==> src/rtl/spi_pkg.sv <==
// Shared constants for the APB SPI responder: register map, bit positions, FSM states.
// Latency: n/a (declarations only).
// Backpressure: n/a.
package spi_pkg;

  // register addresses
  localparam logic [2:0] ADDR_CR = 3'b000;
  localparam logic [2:0] ADDR_SR = 3'b011;
  localparam logic [2:0] ADDR_DR = 3'b101;

  // CR bit positions; unlisted bits read as zero
  localparam int CR_SPIE  = 7;
  localparam int CR_SPE   = 6;
  localparam int CR_CPOL  = 3;
  localparam int CR_CPHA  = 2;
  localparam int CR_LSBFE = 0;
  localparam logic [7:0] CR_MASK = 8'hCD;

  // SR bit positions
  localparam int SR_RXF  = 7;
  localparam int SR_TXE  = 5;
  localparam int SR_OVR  = 4;
  localparam int SR_ABRT = 3;

  typedef enum logic [1:0] {
    ST_IDLE,
    ST_LOAD,
    ST_SHIFT,
    ST_DONE
  } spi_state_t;

endpackage

==> src/rtl/spi_slave_shifter.sv <==
// SPI pin front end: synchronizers, sclk/ss edge detect, TX/RX shift registers, bit counter.
// Latency: pin edge to sample/shift action SYNC_STAGES+1 PCLK; miso is registered.
// Backpressure: none; pins are sampled every PCLK and events are single-cycle pulses.
module spi_slave_shifter
  import spi_pkg::*;
#(
  parameter int SYNC_STAGES = 2
) (
  input  logic       PCLK,
  input  logic       PRESETn,
  input  logic       sclk,
  input  logic       ss,
  input  logic       mosi,
  input  logic       cpol,
  input  logic       cpha,
  input  logic       lsbfe,
  input  logic       load,
  input  logic [7:0] load_byte,
  input  logic       shifting,
  output logic       ss_low,
  output logic       ss_fall,
  output logic       ss_rise,
  output logic       frame_done,
  output logic       abort,
  output logic       miso,
  output logic [7:0] rx_byte
);

  logic [SYNC_STAGES-1:0] sclk_sync, ss_sync, mosi_sync;
  logic sclk_s, ss_s, mosi_s, sclk_prev, ss_prev;
  logic sclk_rise, sclk_fall, lead_edge, trail_edge;
  logic do_sample, do_shift;
  logic [7:0] tx_sr, rx_sr;
  logic [3:0] bitcnt;

  // Synchronize the asynchronous pins and keep one cycle of history for edge detection
  always_ff @(posedge PCLK) begin
    if (!PRESETn) begin
      sclk_sync <= '0;
      ss_sync   <= '1;
      mosi_sync <= '0;
      sclk_prev <= 1'b0;
      ss_prev   <= 1'b1;
    end else begin
      sclk_sync <= {sclk_sync[SYNC_STAGES-2:0], sclk};
      ss_sync   <= {ss_sync[SYNC_STAGES-2:0], ss};
      mosi_sync <= {mosi_sync[SYNC_STAGES-2:0], mosi};
      sclk_prev <= sclk_s;
      ss_prev   <= ss_s;
    end
  end

  assign sclk_s = sclk_sync[SYNC_STAGES-1];
  assign ss_s   = ss_sync[SYNC_STAGES-1];
  assign mosi_s = mosi_sync[SYNC_STAGES-1];

  assign sclk_rise  = sclk_s & ~sclk_prev;
  assign sclk_fall  = ~sclk_s & sclk_prev;
  assign lead_edge  = cpol ? sclk_fall : sclk_rise;
  assign trail_edge = cpol ? sclk_rise : sclk_fall;

  assign ss_low  = ~ss_s;
  assign ss_fall = ~ss_s & ss_prev;
  assign ss_rise = ss_s & ~ss_prev;

  // A shift edge with bitcnt==0 is either the CPHA=1 first edge (bit already on miso)
  // or the CPHA=0 final trailing edge of the previous frame; both must be ignored.
  assign do_sample  = shifting & (cpha ? trail_edge : lead_edge);
  assign do_shift   = shifting & (cpha ? lead_edge : trail_edge) & (bitcnt != 4'd0) & (bitcnt != 4'd8);
  assign frame_done = do_sample & (bitcnt == 4'd7);
  // deselect before any bit was clocked (e.g. right after a completed frame) is not an abort
  assign abort      = shifting & ss_rise & (bitcnt != 4'd0);
  assign rx_byte    = rx_sr;

  // Load the TX byte and first miso bit, then shift in on sample edges and out on shift edges
  always_ff @(posedge PCLK) begin
    if (!PRESETn) begin
      tx_sr  <= '0;
      rx_sr  <= '0;
      bitcnt <= '0;
      miso   <= 1'b0;
    end else if (load) begin
      tx_sr  <= load_byte;
      miso   <= lsbfe ? load_byte[0] : load_byte[7];
      bitcnt <= '0;
    end else begin
      if (do_sample) begin
        rx_sr  <= lsbfe ? {mosi_s, rx_sr[7:1]} : {rx_sr[6:0], mosi_s};
        bitcnt <= bitcnt + 4'd1;
      end
      if (do_shift) begin
        tx_sr <= lsbfe ? {1'b0, tx_sr[7:1]} : {tx_sr[6:0], 1'b0};
        miso  <= lsbfe ? tx_sr[1] : tx_sr[6];
      end
    end
  end

endmodule

==> src/rtl/spi_slave_apb.sv <==
// SPI responder with APB register file (CR/SR/DR), frame FSM and interrupt.
// Latency: APB zero wait states; RXF set <= SYNC_STAGES+2 PCLK after last sample edge.
// Backpressure: none on APB (PREADY=1); DR write while TX full is rejected with PSLVERR.
module spi_slave_apb
  import spi_pkg::*;
#(
  parameter int         SYNC_STAGES = 2,
  parameter logic [7:0] IDLE_FILL   = 8'h00
) (
  input  logic       PCLK,
  input  logic       PRESETn,
  input  logic [2:0] PADDR,
  input  logic       PWRITE,
  input  logic       PSEL,
  input  logic       PENABLE,
  input  logic [7:0] PWDATA,
  output logic [7:0] PRDATA,
  output logic       PREADY,
  output logic       PSLVERR,
  input  logic       sclk,
  input  logic       ss,
  input  logic       mosi,
  output logic       miso,
  output logic       miso_oe,
  output logic       spi_interrupt_request
);

  logic [7:0] cr, tx_buf, rx_buf, sr_rd, rx_byte, load_byte;
  logic       rxf, txe, ovr, abrt;
  spi_state_t state, state_nxt;
  logic       ss_low, ss_fall, ss_rise, frame_done, abort;
  logic       load, shifting, done;
  logic       apb_access, addr_ok, wr_ok, dr_rd;

  assign apb_access = PSEL & PENABLE;
  assign addr_ok    = (PADDR == ADDR_CR) | (PADDR == ADDR_SR) | (PADDR == ADDR_DR);
  assign PSLVERR    = apb_access & (~addr_ok | (PWRITE & (PADDR == ADDR_DR) & ~txe));
  assign wr_ok      = apb_access & PWRITE & ~PSLVERR;
  assign dr_rd      = apb_access & ~PWRITE & (PADDR == ADDR_DR);
  assign PREADY     = 1'b1;

  assign load      = (state == ST_LOAD);
  assign shifting  = (state == ST_SHIFT);
  assign done      = (state == ST_DONE);
  assign load_byte = txe ? IDLE_FILL : tx_buf;

  assign miso_oe               = cr[CR_SPE] & ss_low;
  assign spi_interrupt_request = cr[CR_SPIE] & (rxf | ovr | abrt);

  // Assemble the status register image
  always_comb begin
    sr_rd          = '0;
    sr_rd[SR_RXF]  = rxf;
    sr_rd[SR_TXE]  = txe;
    sr_rd[SR_OVR]  = ovr;
    sr_rd[SR_ABRT] = abrt;
  end

  // Read mux; PRDATA is zero outside a read access phase and for unmapped addresses
  always_comb begin
    PRDATA = '0;
    if (apb_access && !PWRITE) begin
      case (PADDR)
        ADDR_CR: PRDATA = cr;
        ADDR_SR: PRDATA = sr_rd;
        ADDR_DR: PRDATA = rx_buf;
        default: PRDATA = '0;
      endcase
    end
  end

  // Frame state register
  always_ff @(posedge PCLK) begin
    if (!PRESETn) state <= ST_IDLE;
    else          state <= state_nxt;
  end

  // Next-state logic; deselect during LOAD/SHIFT drops the frame
  always_comb begin
    state_nxt = state;
    case (state)
      ST_IDLE:  if (cr[CR_SPE] && ss_fall) state_nxt = ST_LOAD;
      ST_LOAD:  state_nxt = ss_rise ? ST_IDLE : ST_SHIFT;
      ST_SHIFT: begin
        if (ss_rise)         state_nxt = ST_IDLE;
        else if (frame_done) state_nxt = ST_DONE;
      end
      ST_DONE:  state_nxt = (ss_low && cr[CR_SPE]) ? ST_LOAD : ST_IDLE;
      default:  state_nxt = ST_IDLE;
    endcase
  end

  // Registers: CPU accesses first, engine events afterwards so they win on collision
  always_ff @(posedge PCLK) begin
    if (!PRESETn) begin
      cr     <= '0;
      tx_buf <= '0;
      rx_buf <= '0;
      rxf    <= 1'b0;
      txe    <= 1'b1;
      ovr    <= 1'b0;
      abrt   <= 1'b0;
    end else begin
      if (wr_ok && PADDR == ADDR_CR) cr <= PWDATA & CR_MASK;
      if (wr_ok && PADDR == ADDR_SR) begin
        if (PWDATA[SR_OVR])  ovr  <= 1'b0;
        if (PWDATA[SR_ABRT]) abrt <= 1'b0;
      end
      if (dr_rd) rxf <= 1'b0;
      // LOAD consumes the old buffer; a same-cycle DR write (only legal when empty) lands after
      if (load && !txe) txe <= 1'b1;
      if (wr_ok && PADDR == ADDR_DR) begin
        tx_buf <= PWDATA;
        txe    <= 1'b0;
      end
      // A DR read in the DONE cycle has consumed the old byte, so the new one is kept
      if (done) begin
        if (rxf && !dr_rd) ovr <= 1'b1;
        else               rx_buf <= rx_byte;
        rxf <= 1'b1;
      end
      if (abort) abrt <= 1'b1;
    end
  end

  spi_slave_shifter #(
    .SYNC_STAGES(SYNC_STAGES)
  ) u_shifter (
    .PCLK       (PCLK),
    .PRESETn    (PRESETn),
    .sclk       (sclk),
    .ss         (ss),
    .mosi       (mosi),
    .cpol       (cr[CR_CPOL]),
    .cpha       (cr[CR_CPHA]),
    .lsbfe      (cr[CR_LSBFE]),
    .load       (load),
    .load_byte  (load_byte),
    .shifting   (shifting),
    .ss_low     (ss_low),
    .ss_fall    (ss_fall),
    .ss_rise    (ss_rise),
    .frame_done (frame_done),
    .abort      (abort),
    .miso       (miso),
    .rx_byte    (rx_byte)
  );

endmodule

==> config.mk <==
export PLATFORM = ihp-sg13g2
export DESIGN_NAME = spi_slave_apb
export DESIGN_NICKNAME = d
export VERILOG_FILES = /design/src/rtl/spi_pkg.sv /design/src/rtl/spi_slave_shifter.sv /design/src/rtl/spi_slave_apb.sv
export SDC_FILE = /design/constraint.sdc
export NUM_CORES = 1
export LEC_CHECK = 0
export ABC_AREA = 1
export BUFFER_PORTS_ARGS = -buffer_cell sg13g2_buf_2
export CORE_ASPECT_RATIO = 1.75
export CORE_MARGIN = 24
export CORE_UTILIZATION = 45
export DETAILED_ROUTE_END_ITERATION = 16
export PLACE_DENSITY = 0.78
export SYNTH_ARGS = -nofsm -noshare
export SYNTH_HDL_FRONTEND = slang
export SYNTH_SLANG_ARGS = --single-unit
==> constraint.sdc <==
create_clock -name PCLK -period 1.3 [get_ports PCLK]
set_clock_uncertainty 0.2 [all_clocks]
set_input_delay 0.195 -clock PCLK [delete_from_list [all_inputs] [get_ports PCLK]]
set_output_delay 0.195 -clock PCLK [all_outputs]
set_load 0.01 [all_outputs]
---- Word-level counts from Yosys, hierarchy flattened ----
Cells that the tools add are included.
word-level totals
  input bits .............................. 19
  bits in read-only memories .............. 0
  memories ................................ 0
  output and inout bits ................... 13
  bits in writable memories ............... 0
  register bits ........................... 56
  bits in latches ......................... 0
operators by class
  bitwise logic cells ..................... 37
  shifts and indexed selects .............. 0
  $lt $le $gt $ge ......................... 0
  $add $sub $neg .......................... 1
  multiply operators ...................... 0
  reduce and logical (&&, ||, !) cells .... 24
  eq/ne operators ......................... 9
  mux-type cells .......................... 32
  div/mod/pow operators ................... 0
operators with widths
  operator                                                               count
  8-bit two-way mux                                                      6
  8-bit case mux with 3 select lines                                     1
  1-bit bitwise AND                                                      21
  1-bit two-way mux                                                      20
  1-bit NOT                                                              11
  2-bit nonzero test                                                     5
  1-bit logical AND                                                      8
  2-bit two-way mux                                                      4
  2-bit case mux with 4 select lines                                     1
  2-bit AND reduction                                                    4
  1-bit bitwise OR                                                       5
  4-bit by 1-bit adder with 4-bit output, second input constant          1
  2-bit equality test, second input constant                             2
  4-bit by 3-bit equality test with 1-bit output, second input constant  1
  4-bit inequality test, second input constant                           1
  4-bit nonzero test                                                     1
  3-bit by 2-bit equality test with 1-bit output, second input constant  1
  3-bit equality test, second input constant                             1
  1-bit logical NOT                                                      3
  3-bit logical NOT                                                      1
  3-bit inequality test, second input constant                           1
  2-bit by 1-bit equality test with 1-bit output, second input constant  1
  2-bit logical NOT                                                      1
  2-bit inequality test, second input constant                           1
  2-bit OR reduction                                                     1

---- Longest topological paths before layout ----
Gate-level depths: netlist of run 1.
  depth in word-level cells ............... 12
  depth in mapped cells ................... 10
  mapped depth without buffers ............ 10

---- By module ----
From an unflattened synthesis of run 1, not the netlist that was laid out.
unflattened totals
  cells, all modules ...................... 444
  area, all modules ....................... 5851.4 µm²
by module, submodules not included
  module             sequential area each (µm²)  area an instance (µm²)  cells each  times used
  spi_slave_shifter  1420.7                      3035.5                  228         1
  spi_slave_apb      1322.7                      2815.9                  216         1

---- Worst setup path after synthesis of run 1 ----
No wires, ideal clock.
  path kind ............................... input to register
  from .................................... in PADDR[1]
  to ...................................... reg tx_buf[0]
  buffers on the path ..................... 0
  path slack .............................. 72 ps
  data arrival time ....................... 903 ps
  cell stages on the path ................. 10
  library setup time ...................... 126 ps
  required time ........................... 974 ps
  cell sequence ........................... inv_4 > nand3_1 > nand2_1 > nor2_1 > nor2_2 > nand2_2 > nor2_2 > inv_4 > nor2_1 > nor3_1
between the ends
  cells in the longest elaborated chain, start to end .. 9
  elaborated cells on any way between the ends .. 13
  those cells by class .................... eq/ne: 2; bitwise: 9; reduce/logical: 2
RTL lines
  element                                                                              RTL line              RTL
  start: declaration                                                                   spi_slave_apb.sv:12   input logic [2:0] PADDR,
  3-bit by 2-bit equality test with 1-bit output or 3-bit logical NOT (tied branches)  spi_slave_apb.sv:36   assign addr_ok = (PADDR == ADDR_CR) | (PADDR == ADDR_SR) | (PADDR == ADDR_DR);
  1-bit bitwise OR (2 in series)                                                       spi_slave_apb.sv:36
  1-bit NOT                                                                            spi_slave_apb.sv:37   assign PSLVERR = apb_access & (~addr_ok | (PWRITE & (PADDR == ADDR_DR) & ~txe));
  1-bit bitwise OR                                                                     spi_slave_apb.sv:37
  1-bit bitwise AND                                                                    spi_slave_apb.sv:37
  1-bit NOT                                                                            spi_slave_apb.sv:38   assign wr_ok = apb_access & PWRITE & ~PSLVERR;
  1-bit bitwise AND                                                                    spi_slave_apb.sv:38
  1-bit logical AND *                                                                  spi_slave_apb.sv:112  if (wr_ok && PADDR == ADDR_DR) begin
  end signal: assignment                                                               spi_slave_apb.sv:97   tx_buf <= '0;
  end signal: assignment                                                               spi_slave_apb.sv:113  tx_buf <= PWDATA;
  end: declaration                                                                     spi_slave_apb.sv:28   logic [7:0] cr, tx_buf, rx_buf, sr_rd, rx_byte, load_byte;
Mark *: on every way between the ends. The rest lies on a longest branch, timed or not.
A chain may end at the register's enable or synchronous reset.

---- Worst setup path after layout of run 1 ----
  from .................................... reg cr[3]
  to ...................................... reg u_shifter.tx_sr[3]
between the ends
  cells in the longest elaborated chain, start to end .. 6
  elaborated cells on any way between the ends .. 7
  those cells by class .................... mux: 3; bitwise: 3; reduce/logical: 1
RTL lines
  element                                      RTL line                                          RTL
  start: declaration                           spi_slave_apb.sv:28
  start signal: assignment                     spi_slave_apb.sv:104                              if (wr_ok && PADDR == ADDR_CR) cr <= PWDATA & CR_MASK;
  1-bit two-way mux, on equally long branches  spi_slave_shifter.sv:60, spi_slave_shifter.sv:59
  1-bit two-way mux *                          spi_slave_shifter.sv:69                           assign do_shift = shifting & (cpha ? lead_edge : trail_edge) & (bitcnt != 4'd0) & (bitcnt != 4'd8);
  1-bit bitwise AND * (3 in series)            spi_slave_shifter.sv:69
  2-bit nonzero test (no line) *               n/a
  end signal: assignment                       spi_slave_shifter.sv:83                           tx_sr <= load_byte;
  end signal: assignment                       spi_slave_shifter.sv:92                           tx_sr <= lsbfe ? {1'b0, tx_sr[7:1]} : {tx_sr[6:0], 1'b0};
  end: declaration                             spi_slave_shifter.sv:33                           logic [7:0] tx_sr, rx_sr;
Marks and branches as above.

==> results of run 1 <==
[cell usage in the layout, fill, tap and decap left out]
master,synthesis,layout
tiehi,1,57
dfrbpq_1,56,52
nand2_1,57,50
inv_1,50,45
nor2_1,46,40
buf_2,4,39
o21ai_1,37,37
buf_1,9,28
a21oi_1,26,23
nor3_1,24,21
nand3_1,17,17
buf_8,0,12
nand2_2,3,10
nor2_2,4,10
nor2b_1,8,7
a22oi_1,7,7
mux2_1,6,6
inv_4,2,4
inv_2,1,4
nand2b_1,4,4
dfrbpq_2,0,4
buf_4,2,4
nor3_2,0,3
a21oi_2,0,3
dlygate4sd3_1,0,3
nor2b_2,1,2
and3_1,2,2
nand4_1,2,2
and2_1,1,1
[worst min-delay path by stage]
stage	to	depth (start not counted)	start
after CTS	tx_buf[5]	3	PWDATA[5]
after floorplan	u_shifter.mosi_sync[1]	2	u_shifter.mosi_sync[0]
after global placement	u_shifter.sclk_sync[1]	2	u_shifter.sclk_sync[0]
after detailed placement	u_shifter.sclk_sync[1]	2	u_shifter.sclk_sync[0]
after global routing	tx_buf[2]	3	PWDATA[2]
final	tx_buf[1]	3	PWDATA[1]
[final cells by class]
cell class	instances	share of cell area, %
tie cells	57	6.22
inverters	53	4.78
repair buffers	77	11.1
multi-input cells	245	33.4
clock buffers	9	3.19
flip-flops and latches	56	41.4
[kinds of logic after synthesis]
family	share of synthesized area (%)
flip-flops	51.6
AND/OR/NAND/NOR	25.9
other	0.137
buffers and inverters	8.13
multiplexers	2.05
AO/OA/AOI/OAI	12.2
[synth_stat cells (all sizes together)]
cell type  count  share of area (%)
nor2          50                7.1
dfrbpq        56                 52
nand3         17                2.9
buf           15                2.5
nor2b          9                1.6
nand2         60                8.4
nand2b         4               0.68
inv           53                5.7
and2           1               0.17
mux2           6                2.0
a22oi          7                1.4
o21ai         37                6.3
nor3          24                4.1
nand4          2               0.41
and3           2               0.48
a21oi         26                4.4
tiehi          1               0.14
[sequential cells by signal, indices dropped and copies added (netlist names), 2 cells and up]
name,cells
u_shifter.rx_byte,8
tx_buf,8
state,2
u_shifter.ss_sync,2
rx_buf,8
u_shifter.bitcnt,4
u_shifter.sclk_sync,2
cr,5
u_shifter.tx_sr,8
u_shifter.mosi_sync,2
[metal layers]
| metal | GRT usage, % | up-vias |
|---|---|---|
| Metal1 | - | 1441 |
| Metal2 | 17.4 | 1146 |
| Metal3 | 6.45 | 110 |
| Metal4 | 0 | 0 |
| Metal5 | 0 | - |
[report_power, final]
part | internal (mW) | switching [mW]
Sequential | 2.36 | 0.0162
Combinational | 0.0830 | 0.117
Clock | 0.510 | 0.390
Total | 2.96 | 0.523
[critical path, delay by kind of cell (launching register included)]
family / cells / cell delay [ns]
flops: 1 / 0.22
buf+inv: 2 / 0.15
simple gates: 6 / 0.52
compound gates: 1 / 0.06
[repair_timing]
| action | in CTS | in global routing |
|---|---|---|
| gates resized for setup | 5 | 31 |
| gates cloned | 0 | 0 |
| hold buffers | 3 | 0 |
| setup buffers | 0 | 6 |
| hold endpoints to repair | 3 | 0 |
| endpoints found under the setup margin | 9 | 29 |
| pin swaps | 1 | 10 |
==> run summary, run 1 <==
status: finished, final reports clean
vias in the first global route: 2500
DR WL/cell: 20.3 um
ANT cells: 0
total power: 3.48 mW
Final Slew Violations: 0
synth warn: 1
critical-path cell list: inv_4 -> nor3_2 -> nor2_1 -> nand2_1 -> nand3_1 -> nand2_2 -> buf_8 -> o21ai_1 -> nor2b_1
layout cell share with drive strength beyond 1: 19.1%
FF-to-FF End: u_shifter.tx_sr[3]
I/O pin cnt: 32
Post-Route Setup TNS: 0 ns
core area: 11500 um2
Leak: 333 nW
row cnt: 37
CP Launch Point: cr[3]
Final GP Congestion: 0.475
fill cell count: 632
gr usage total: 5.59%
Initial Utilization: 46.3%
end of the critical path: u_shifter.tx_sr[3]
final worst hold slack: 0.0125 ns
max-fanout violation count: 0
pre-CTS setup slack: -0.0737 ns
# Taps: 0
initial antenna violation count: 0
Worst Path Arrival: 1.11 ns
Port-buffer cells: 30
Max Used Layer: Metal4
Layout Cell Area excl Fill: 6650 um2
post-route ant nets: 0
slowest stage delay, CP: 0.22 ns
synth unique cells: 24
largest net degree at the start of global routing: 9
Multi-input gate area: 2220 um2
area delta synth->final: 25.1%
Worst-path clk slew: 0.03 ns
worst skew pair latency: 0.17 ns
synthesized flop and latch total: 56
fin util: 57.9%
via count: 2697
Die Wd: 130 um
min Tclk post-route: 1.27 ns
CP Class: flop to flop
RSZ-0062 raised after global routing: true
CP required: 1.15 ns
register area share after synthesis: 51.6%
TritonCTS clock tree: done
Post-Syn Instances: 370
Placement Cell Area: 6210 um2
DR pass1 iterations: 4
Metal3 wire length: 3200 um
CTS max path bufs: 2
Mean Syn Cell Area: 14.4 um2
Worst Slack Setup Final: 0.0325 ns
H-tree depth: 3
die height: 192 um
Max VDD drop: 0.00457 V
vias per cell: 5.43
worst min path class: primary input to flop
max_slew headroom: 93.3%
CP startpoint kind: flop
total grt overflow: 0
first-pass GRT wire length: 15600 um
synthesized area: 5310 um2
Final Hold Fails: 0
R2R setup slack: 0.03 ns
clk sinks: 56
Max FO, Critical Path: 7
Iteration-0 DRC Markers: 176
TritonCTS Buffers: 9
final wirelength: 10100 um
final net count: 518
CTS Root Cell: buf_8
Register Area: 2750 um2
PD cells: 523 nW/um2
Least-Margin Pin Slew: 0.167 ns
Reg-to-Reg Start: cr[3]
Metal2 Routed Length: 6250 um
total die area: 25000 um2
fmax: 0.789 GHz
CP max stage cell: dfrbpq_2
DR DRC count: 0
hpwl dp: 8210 um
Metal4 wire len: 633 um
max-capacitance violation count: 0
CP endpoint kind: flop
Layout Cells excl Fill: 497
final period utilization: 97.5%
count of final setup violators: 0
placed cells: 479
reg2reg path depth: 9
Note: power is estimated with default switching activity, not from simulation.
==> run 2: changes to the inputs <==
--- a/config.mk
+++ b/config.mk
@@ -7,11 +7,11 @@
 export LEC_CHECK = 0
 export ABC_AREA = 1
 export BUFFER_PORTS_ARGS = -buffer_cell sg13g2_buf_2
-export CORE_ASPECT_RATIO = 1.75
+export CORE_ASPECT_RATIO = 0.6
 export CORE_MARGIN = 24
-export CORE_UTILIZATION = 45
+export CORE_UTILIZATION = 25
 export DETAILED_ROUTE_END_ITERATION = 16
-export PLACE_DENSITY = 0.78
+export PLACE_DENSITY = 0.52
 export SYNTH_ARGS = -nofsm -noshare
 export SYNTH_HDL_FRONTEND = slang
 export SYNTH_SLANG_ARGS = --single-unit
==> run 2 against run 1 <==
The flow now finishes with violations (setup timing). Total power up 1.6%. Register-to-register slack better by 0.02 ns. Hold slack worse by 0.0011 ns. Sequential power about the same. Fmax down 5.0%. Sequential cell count unchanged. Largest cell class unchanged.
==> run summary, run 2 (synthesis results as in run 1) <==
status: finished, violations left
violated checks: setup timing
Crit. path cell count: 9
worst skew pair latency: 0.18 ns
die height: 161 um
PD cells: 501 nW/um2
post-route ant nets: 0
max-capacitance violation count: 0
Final Hold Fails: 0
# Taps: 0
CP Launch Point: PADDR[1]
commonest non-fill, non-tap cells in the layout: 57 x tiehi, 51 x dfrbpq_1, 44 x buf_1, 43 x inv_1, 43 x nand2_1
row cnt: 29
end of the critical path: PRDATA[4]
largest net degree at the start of global routing: 9
ANT cells: 0
critical-path cell list: buf_16 -> inv_8 -> nand3_1 -> inv_1 -> nand2_2 -> buf_2 -> buf_8 -> o21ai_1 -> buf_2
final worst hold slack: 0.0113 ns
I/O pin cnt: 32
DR WL/cell: 22.2 um
max-fanout violation count: 0
Die Wd: 236 um
FF-to-FF End: u_shifter.tx_sr[7]
final net count: 543
first-pass GRT wire length: 17900 um
reg2reg path depth: 10
Iteration-0 DRC Markers: 69
Layout Cells excl Fill: 522
Initial Utilization: 25.8%
RSZ-0062 raised after global routing: true
min Tclk post-route: 1.33 ns
pre-CTS setup slack: -0.106 ns
fill cell count: 1396
H-tree depth: 3
placed cells: 499
CP max stage cell: nand3_1
count of final setup violators: 1
hpwl dp: 9420 um
cell family with most CP delay: buffers and inverters
area delta synth->final: 32.9%
TritonCTS clock tree: done
CP Class: primary input to output port
worst path buffer plus inverter count: 6
Final GP Congestion: 0.465
clk sinks: 56
worst min path class: primary input to flop
vias in the first global route: 2864
Post-Route Setup TNS: -0.0340 ns
TritonCTS Buffers: 9
final period utilization: 103%
total die area: 38000 um2
vias per cell: 5.09
Final Slew Violations: 0
Max VDD drop: 0.00717 V
Worst Path Arrival: 0.94 ns
Reg-to-Reg Start: u_shifter.sclk_prev
via count: 2659
Max FO, Critical Path: 3
CP endpoint kind: output port
DR DRC count: 0
CTS Root Cell: buf_8
final wirelength: 11600 um
Worst Slack Setup Final: -0.0340 ns
DR pass1 iterations: 4
total grt overflow: 0
Leak: 873 nW
CP required: 0.90 ns
Port-buffer cells: 30
commonest non-fill, non-tap cell in the layout: tiehi
slowest stage delay, CP: 0.11 ns
core area: 20600 um2
CTS max path bufs: 2
layout cell share with drive strength beyond 1: 22.2%
CP most frequent cell: buf_2
Least-Margin Pin Slew: 0.178 ns
fmax: 0.750 GHz
gr usage total: 4.16%
CP startpoint kind: primary input
initial antenna violation count: 0
Worst-path clk slew: 0.03 ns
max_slew headroom: 92.9%
R2R setup slack: 0.05 ns
==> run 2: changes by cell type in the layout (fill, tap and decap cells not counted), moves of 5 or more <==
| cell | delta |
|---|---|
| nand2_1 | -7 |
| buf_8 | +5 |
| buf_1 | +16 |
| nand2_2 | +7 |
==> run 2: worst reg2reg max path, stage delays in order, from the launching register on <==
cell	delay, ns
dfrbpq_2	0.22
inv_4	0.04
nor3_2	0.10
nor2_2	0.06
nand2_1	0.04
nand3_1	0.08
buf_4	0.10
nand2_2	0.07
buf_2	0.10
nand2_2	0.05
a21oi_2	0.07
==> run 2: worst min-delay path by stage <==
stage               cells after the start              startpoint                     end  slack [ns]
CTS                                     3               PWDATA[6]               tx_buf[6]       0.002
global placement                        2  u_shifter.sclk_sync[0]  u_shifter.sclk_sync[1]        0.05
global route                            3               PWDATA[6]               tx_buf[6]       0.009
finish                                  3               PWDATA[6]               tx_buf[6]        0.01
detailed placement                      2  u_shifter.sclk_sync[0]  u_shifter.sclk_sync[1]        0.05
floorplan                               2  u_shifter.mosi_sync[0]  u_shifter.mosi_sync[1]        0.04
==> run 2: report_power, final <==
part | total, mW | switching [mW] | internal (mW)
Clock | 0.928 | 0.417 | 0.510
Sequential | 2.38 | 0.0162 | 2.36
Combinational | 0.228 | 0.125 | 0.104
Total | 3.54 | 0.558 | 2.98
==> run 2: final cells by class <==
type	count	area, um2	share of cell area (%)
multi-input combinational	245	2270	32.1
timing repair buffer	102	1090	15.4
tie	57	414	5.86
clock buffer	9	212	3.01
inverter	53	328	4.65
sequential	56	2750	39.0
==> run 2: routing by layer <==
layer | vias up | routed length (um) | GRT usage (%)
Metal1 | 1485 | - | -
Metal2 | 1149 | 5590 | 8.61
Metal3 | 23 | 5940 | 8.03
Metal4 | 2 | 68 | 0
Metal5 | - | 7 | 0
==> run 2: through the flow <==
stage	power [mW]	area, um2	util, %
6_report	3.54	7060	34.2
4_1_cts	3.53	6700	32.5
2_1_floorplan	2.51	5720	-
3_5_place_dp	2.58	6370	30.9
5_1_grt	3.66	7060	34.2
3_3_place_gp	2.58	6370	30.9
==> run 2: timing repair <==
| item | CTS | global route |
|---|---|---|
| hold buffers | 5 | 0 |
| resized for setup | 8 | 55 |
| pin swaps | 1 | 15 |
| endpoints found under the hold margin | 5 | 0 |
| endpoints found under the setup margin | 19 | 37 |
| setup buffers | 1 | 12 |
==> run 3: changes to the inputs <==
--- a/config.mk
+++ b/config.mk
@@ -6,12 +6,12 @@
 export NUM_CORES = 1
 export LEC_CHECK = 0
 export ABC_AREA = 1
-export BUFFER_PORTS_ARGS = -buffer_cell sg13g2_buf_2
 export CORE_ASPECT_RATIO = 0.6
 export CORE_MARGIN = 24
 export CORE_UTILIZATION = 25
 export DETAILED_ROUTE_END_ITERATION = 16
-export PLACE_DENSITY = 0.52
+export DONT_BUFFER_PORTS = 1
+export PLACE_DENSITY = 0.5
 export SYNTH_ARGS = -nofsm -noshare
 export SYNTH_HDL_FRONTEND = slang
 export SYNTH_SLANG_ARGS = --single-unit
==> run 3 against run 2 <==
The run now ends clean. Sequential power hardly changed. Non-clock buffer count down 28. Total power is 0.19% lower. Largest power group unchanged. Highest routed layer is now Metal4.
==> run summary, run 3 (synthesis results as in run 1) <==
status: finished, final reports clean
Final GP Congestion: 0.470
# Taps: 0
Iteration-0 DRC Markers: 88
RSZ-0062 raised after global routing: true
clock power share: 26.4%
core area: 20600 um2
Metal4 wire len: 136 um
Least-Margin Pin Slew: 0.220 ns
final period utilization: 98.6%
CP Class: flop to flop
Final Hold Fails: 0
total die area: 38000 um2
Internal Power: 2.97 mW
reg2reg path depth: 9
Metal3 wire length: 6040 um
Crit. path cell count: 9
Final Slew Violations: 0
hold path cells: 3
Reg-to-Reg Start: cr[3]
Worst-path clk slew: 0.03 ns
total grt overflow: 0
initial antenna violation count: 0
placed cells: 454
Metal2 Routed Length: 5630 um
worst skew pair latency: 0.18 ns
Max FO, Critical Path: 8
ANT cells: 0
TritonCTS Buffers: 9
Port-buffer cells: 0
DR DRC count: 0
worst min path class: primary input to flop
min Tclk post-route: 1.28 ns
Leak: 892 nW
CTS Root Cell: buf_8
commonest non-fill, non-tap cells in the layout: 57 x tiehi, 53 x dfrbpq_1, 51 x nand2_1, 43 x inv_1, 42 x nor2_1
post-route ant nets: 0
CP max stage cell: dfrbpq_2
Psw: 554 uW
gr usage total: 4.18%
CP startpoint kind: flop
final wirelength: 11800 um
vias in the first global route: 2750
largest net degree at the start of global routing: 24
Max VDD drop: 0.00977 V
Initial Utilization: 25.8%
Die Wd: 236 um
FF-to-FF End: u_shifter.rx_byte[4]
fmax: 0.780 GHz
layout cell share with drive strength beyond 1: 14.2%
max-fanout violation count: 0
commonest non-fill, non-tap cell in the layout: tiehi
I/O pin cnt: 32
switching share of power: 15.7%
R2R setup slack: 0.02 ns
vias per cell: 5.32
slowest stage delay, CP: 0.22 ns
max-capacitance violation count: 0
critical-path cell list: inv_4 -> nor3_2 -> nor2_2 -> nand2_1 -> nand3_1 -> buf_4 -> buf_8 -> o21ai_1 -> a21oi_1
max_slew headroom: 91.2%
Worst Path Arrival: 1.14 ns
Reg power frac: 67.4%
area delta synth->final: 27.9%
hpwl dp: 9100 um
Layout Cells excl Fill: 494
Combinational Power Share: 6.1%
CP Launch Point: cr[3]
cell family with most CP delay: simple AND/OR/NAND/NOR gates
DR pass1 iterations: 4
CP endpoint kind: flop
die height: 161 um
PD cells: 519 nW/um2
clk sinks: 56
via count: 2630
end of the critical path: u_shifter.rx_byte[4]
count of final setup violators: 0
CP required: 1.16 ns
H-tree depth: 3
final worst hold slack: 0.0254 ns
CTS max path bufs: 2
final net count: 515
first-pass GRT wire length: 17700 um
TritonCTS clock tree: done
worst path buffer plus inverter count: 3
DR WL/cell: 23.9 um
row cnt: 29
[run 3: cell count changes in the layout (fill, tap and decap cells not counted), moves of 2 or more]
cell / before / now
dlygate4sd3_1: 5 / 21
buf_8: 17 / 15
buf_16: 2 / 0
buf_1: 44 / 32
nor2_1: 39 / 42
dfrbpq_2: 5 / 3
buf_2: 40 / 10
nand2_2: 17 / 9
buf_4: 3 / 5
nor2_2: 11 / 8
nand2_1: 43 / 51
dfrbpq_1: 51 / 53
[run 3: power by group through the flow]
stage	clock network (mW)	registers, mW	logic [mW]
after floorplan	0	2.39	0.113
after global placement	0	2.40	0.145
after detailed placement	0	2.40	0.147
after CTS	0.962	2.38	0.194
after global routing	1.04	2.38	0.240
final	0.933	2.38	0.216
[run 3: routing by layer]
metal | global-route usage (%) | share of wire (%) | up-vias
Metal1 | - | - | 1431
Metal2 | 8.56 | 48 | 1173
Metal3 | 8.14 | 51 | 26
Metal4 | 0 | 1.2 | 0
Metal5 | 0 | 0 | -
[run 3: how the worst min path moves through the flow]
stage                            from                      to  slack, ns
3_3_place_gp   u_shifter.sclk_sync[0]  u_shifter.sclk_sync[1]       0.05
2_1_floorplan  u_shifter.mosi_sync[0]  u_shifter.mosi_sync[1]       0.04
5_1_grt                     PWDATA[4]                     ovr       0.03
6_report                    PWDATA[4]                     ovr       0.03
3_5_place_dp   u_shifter.sclk_sync[0]  u_shifter.sclk_sync[1]       0.05
4_1_cts                     PWDATA[4]                     ovr       0.02
[run 3: final cells by class]
cell class,count,area (um2)
inverters,53,318
tie cells,57,414
fillers,1375,13800
flip-flops and latches,56,2750
multi-input cells,245,2220
repair buffers,74,880
clock buffers,9,212
[run 3: per-stage QoR]
stage / instance area, um2 / power [mW] / TNS, ns / setup slack [ns] / utilization [%]
3_3_place_gp: 5990 / 2.55 / 0 / 0.0102 / 29.1
3_5_place_dp: 5990 / 2.55 / -0.0110 / -0.0110 / 29.1
2_1_floorplan: 5720 / 2.51 / 0 / 0.0718 / -
5_1_grt: 6790 / 3.66 / -0.573 / -0.0606 / 32.9
6_report: 6790 / 3.53 / 0 / 0.0182 / 32.9
4_1_cts: 6550 / 3.53 / 0 / 0.000220 / 31.8
[run 3: worst register-to-register path: stages (launching register included)]
cell and delay [ns]:
dfrbpq_2 0.22, inv_4 0.04, nor3_2 0.12, nor2_2 0.07, nand2_1 0.05, nand3_1 0.09
buf_4 0.12, buf_8 0.10, o21ai_1 0.10, a21oi_1 0.05
[run 3: timing repair]
item	in CTS	in global routing
gates resized for setup	2	41
setup endpoints to repair	2	37
hold endpoints to repair	44	0
setup buffers	0	7
pin swaps	0	7
cloned	0	0
hold buffers	21	0
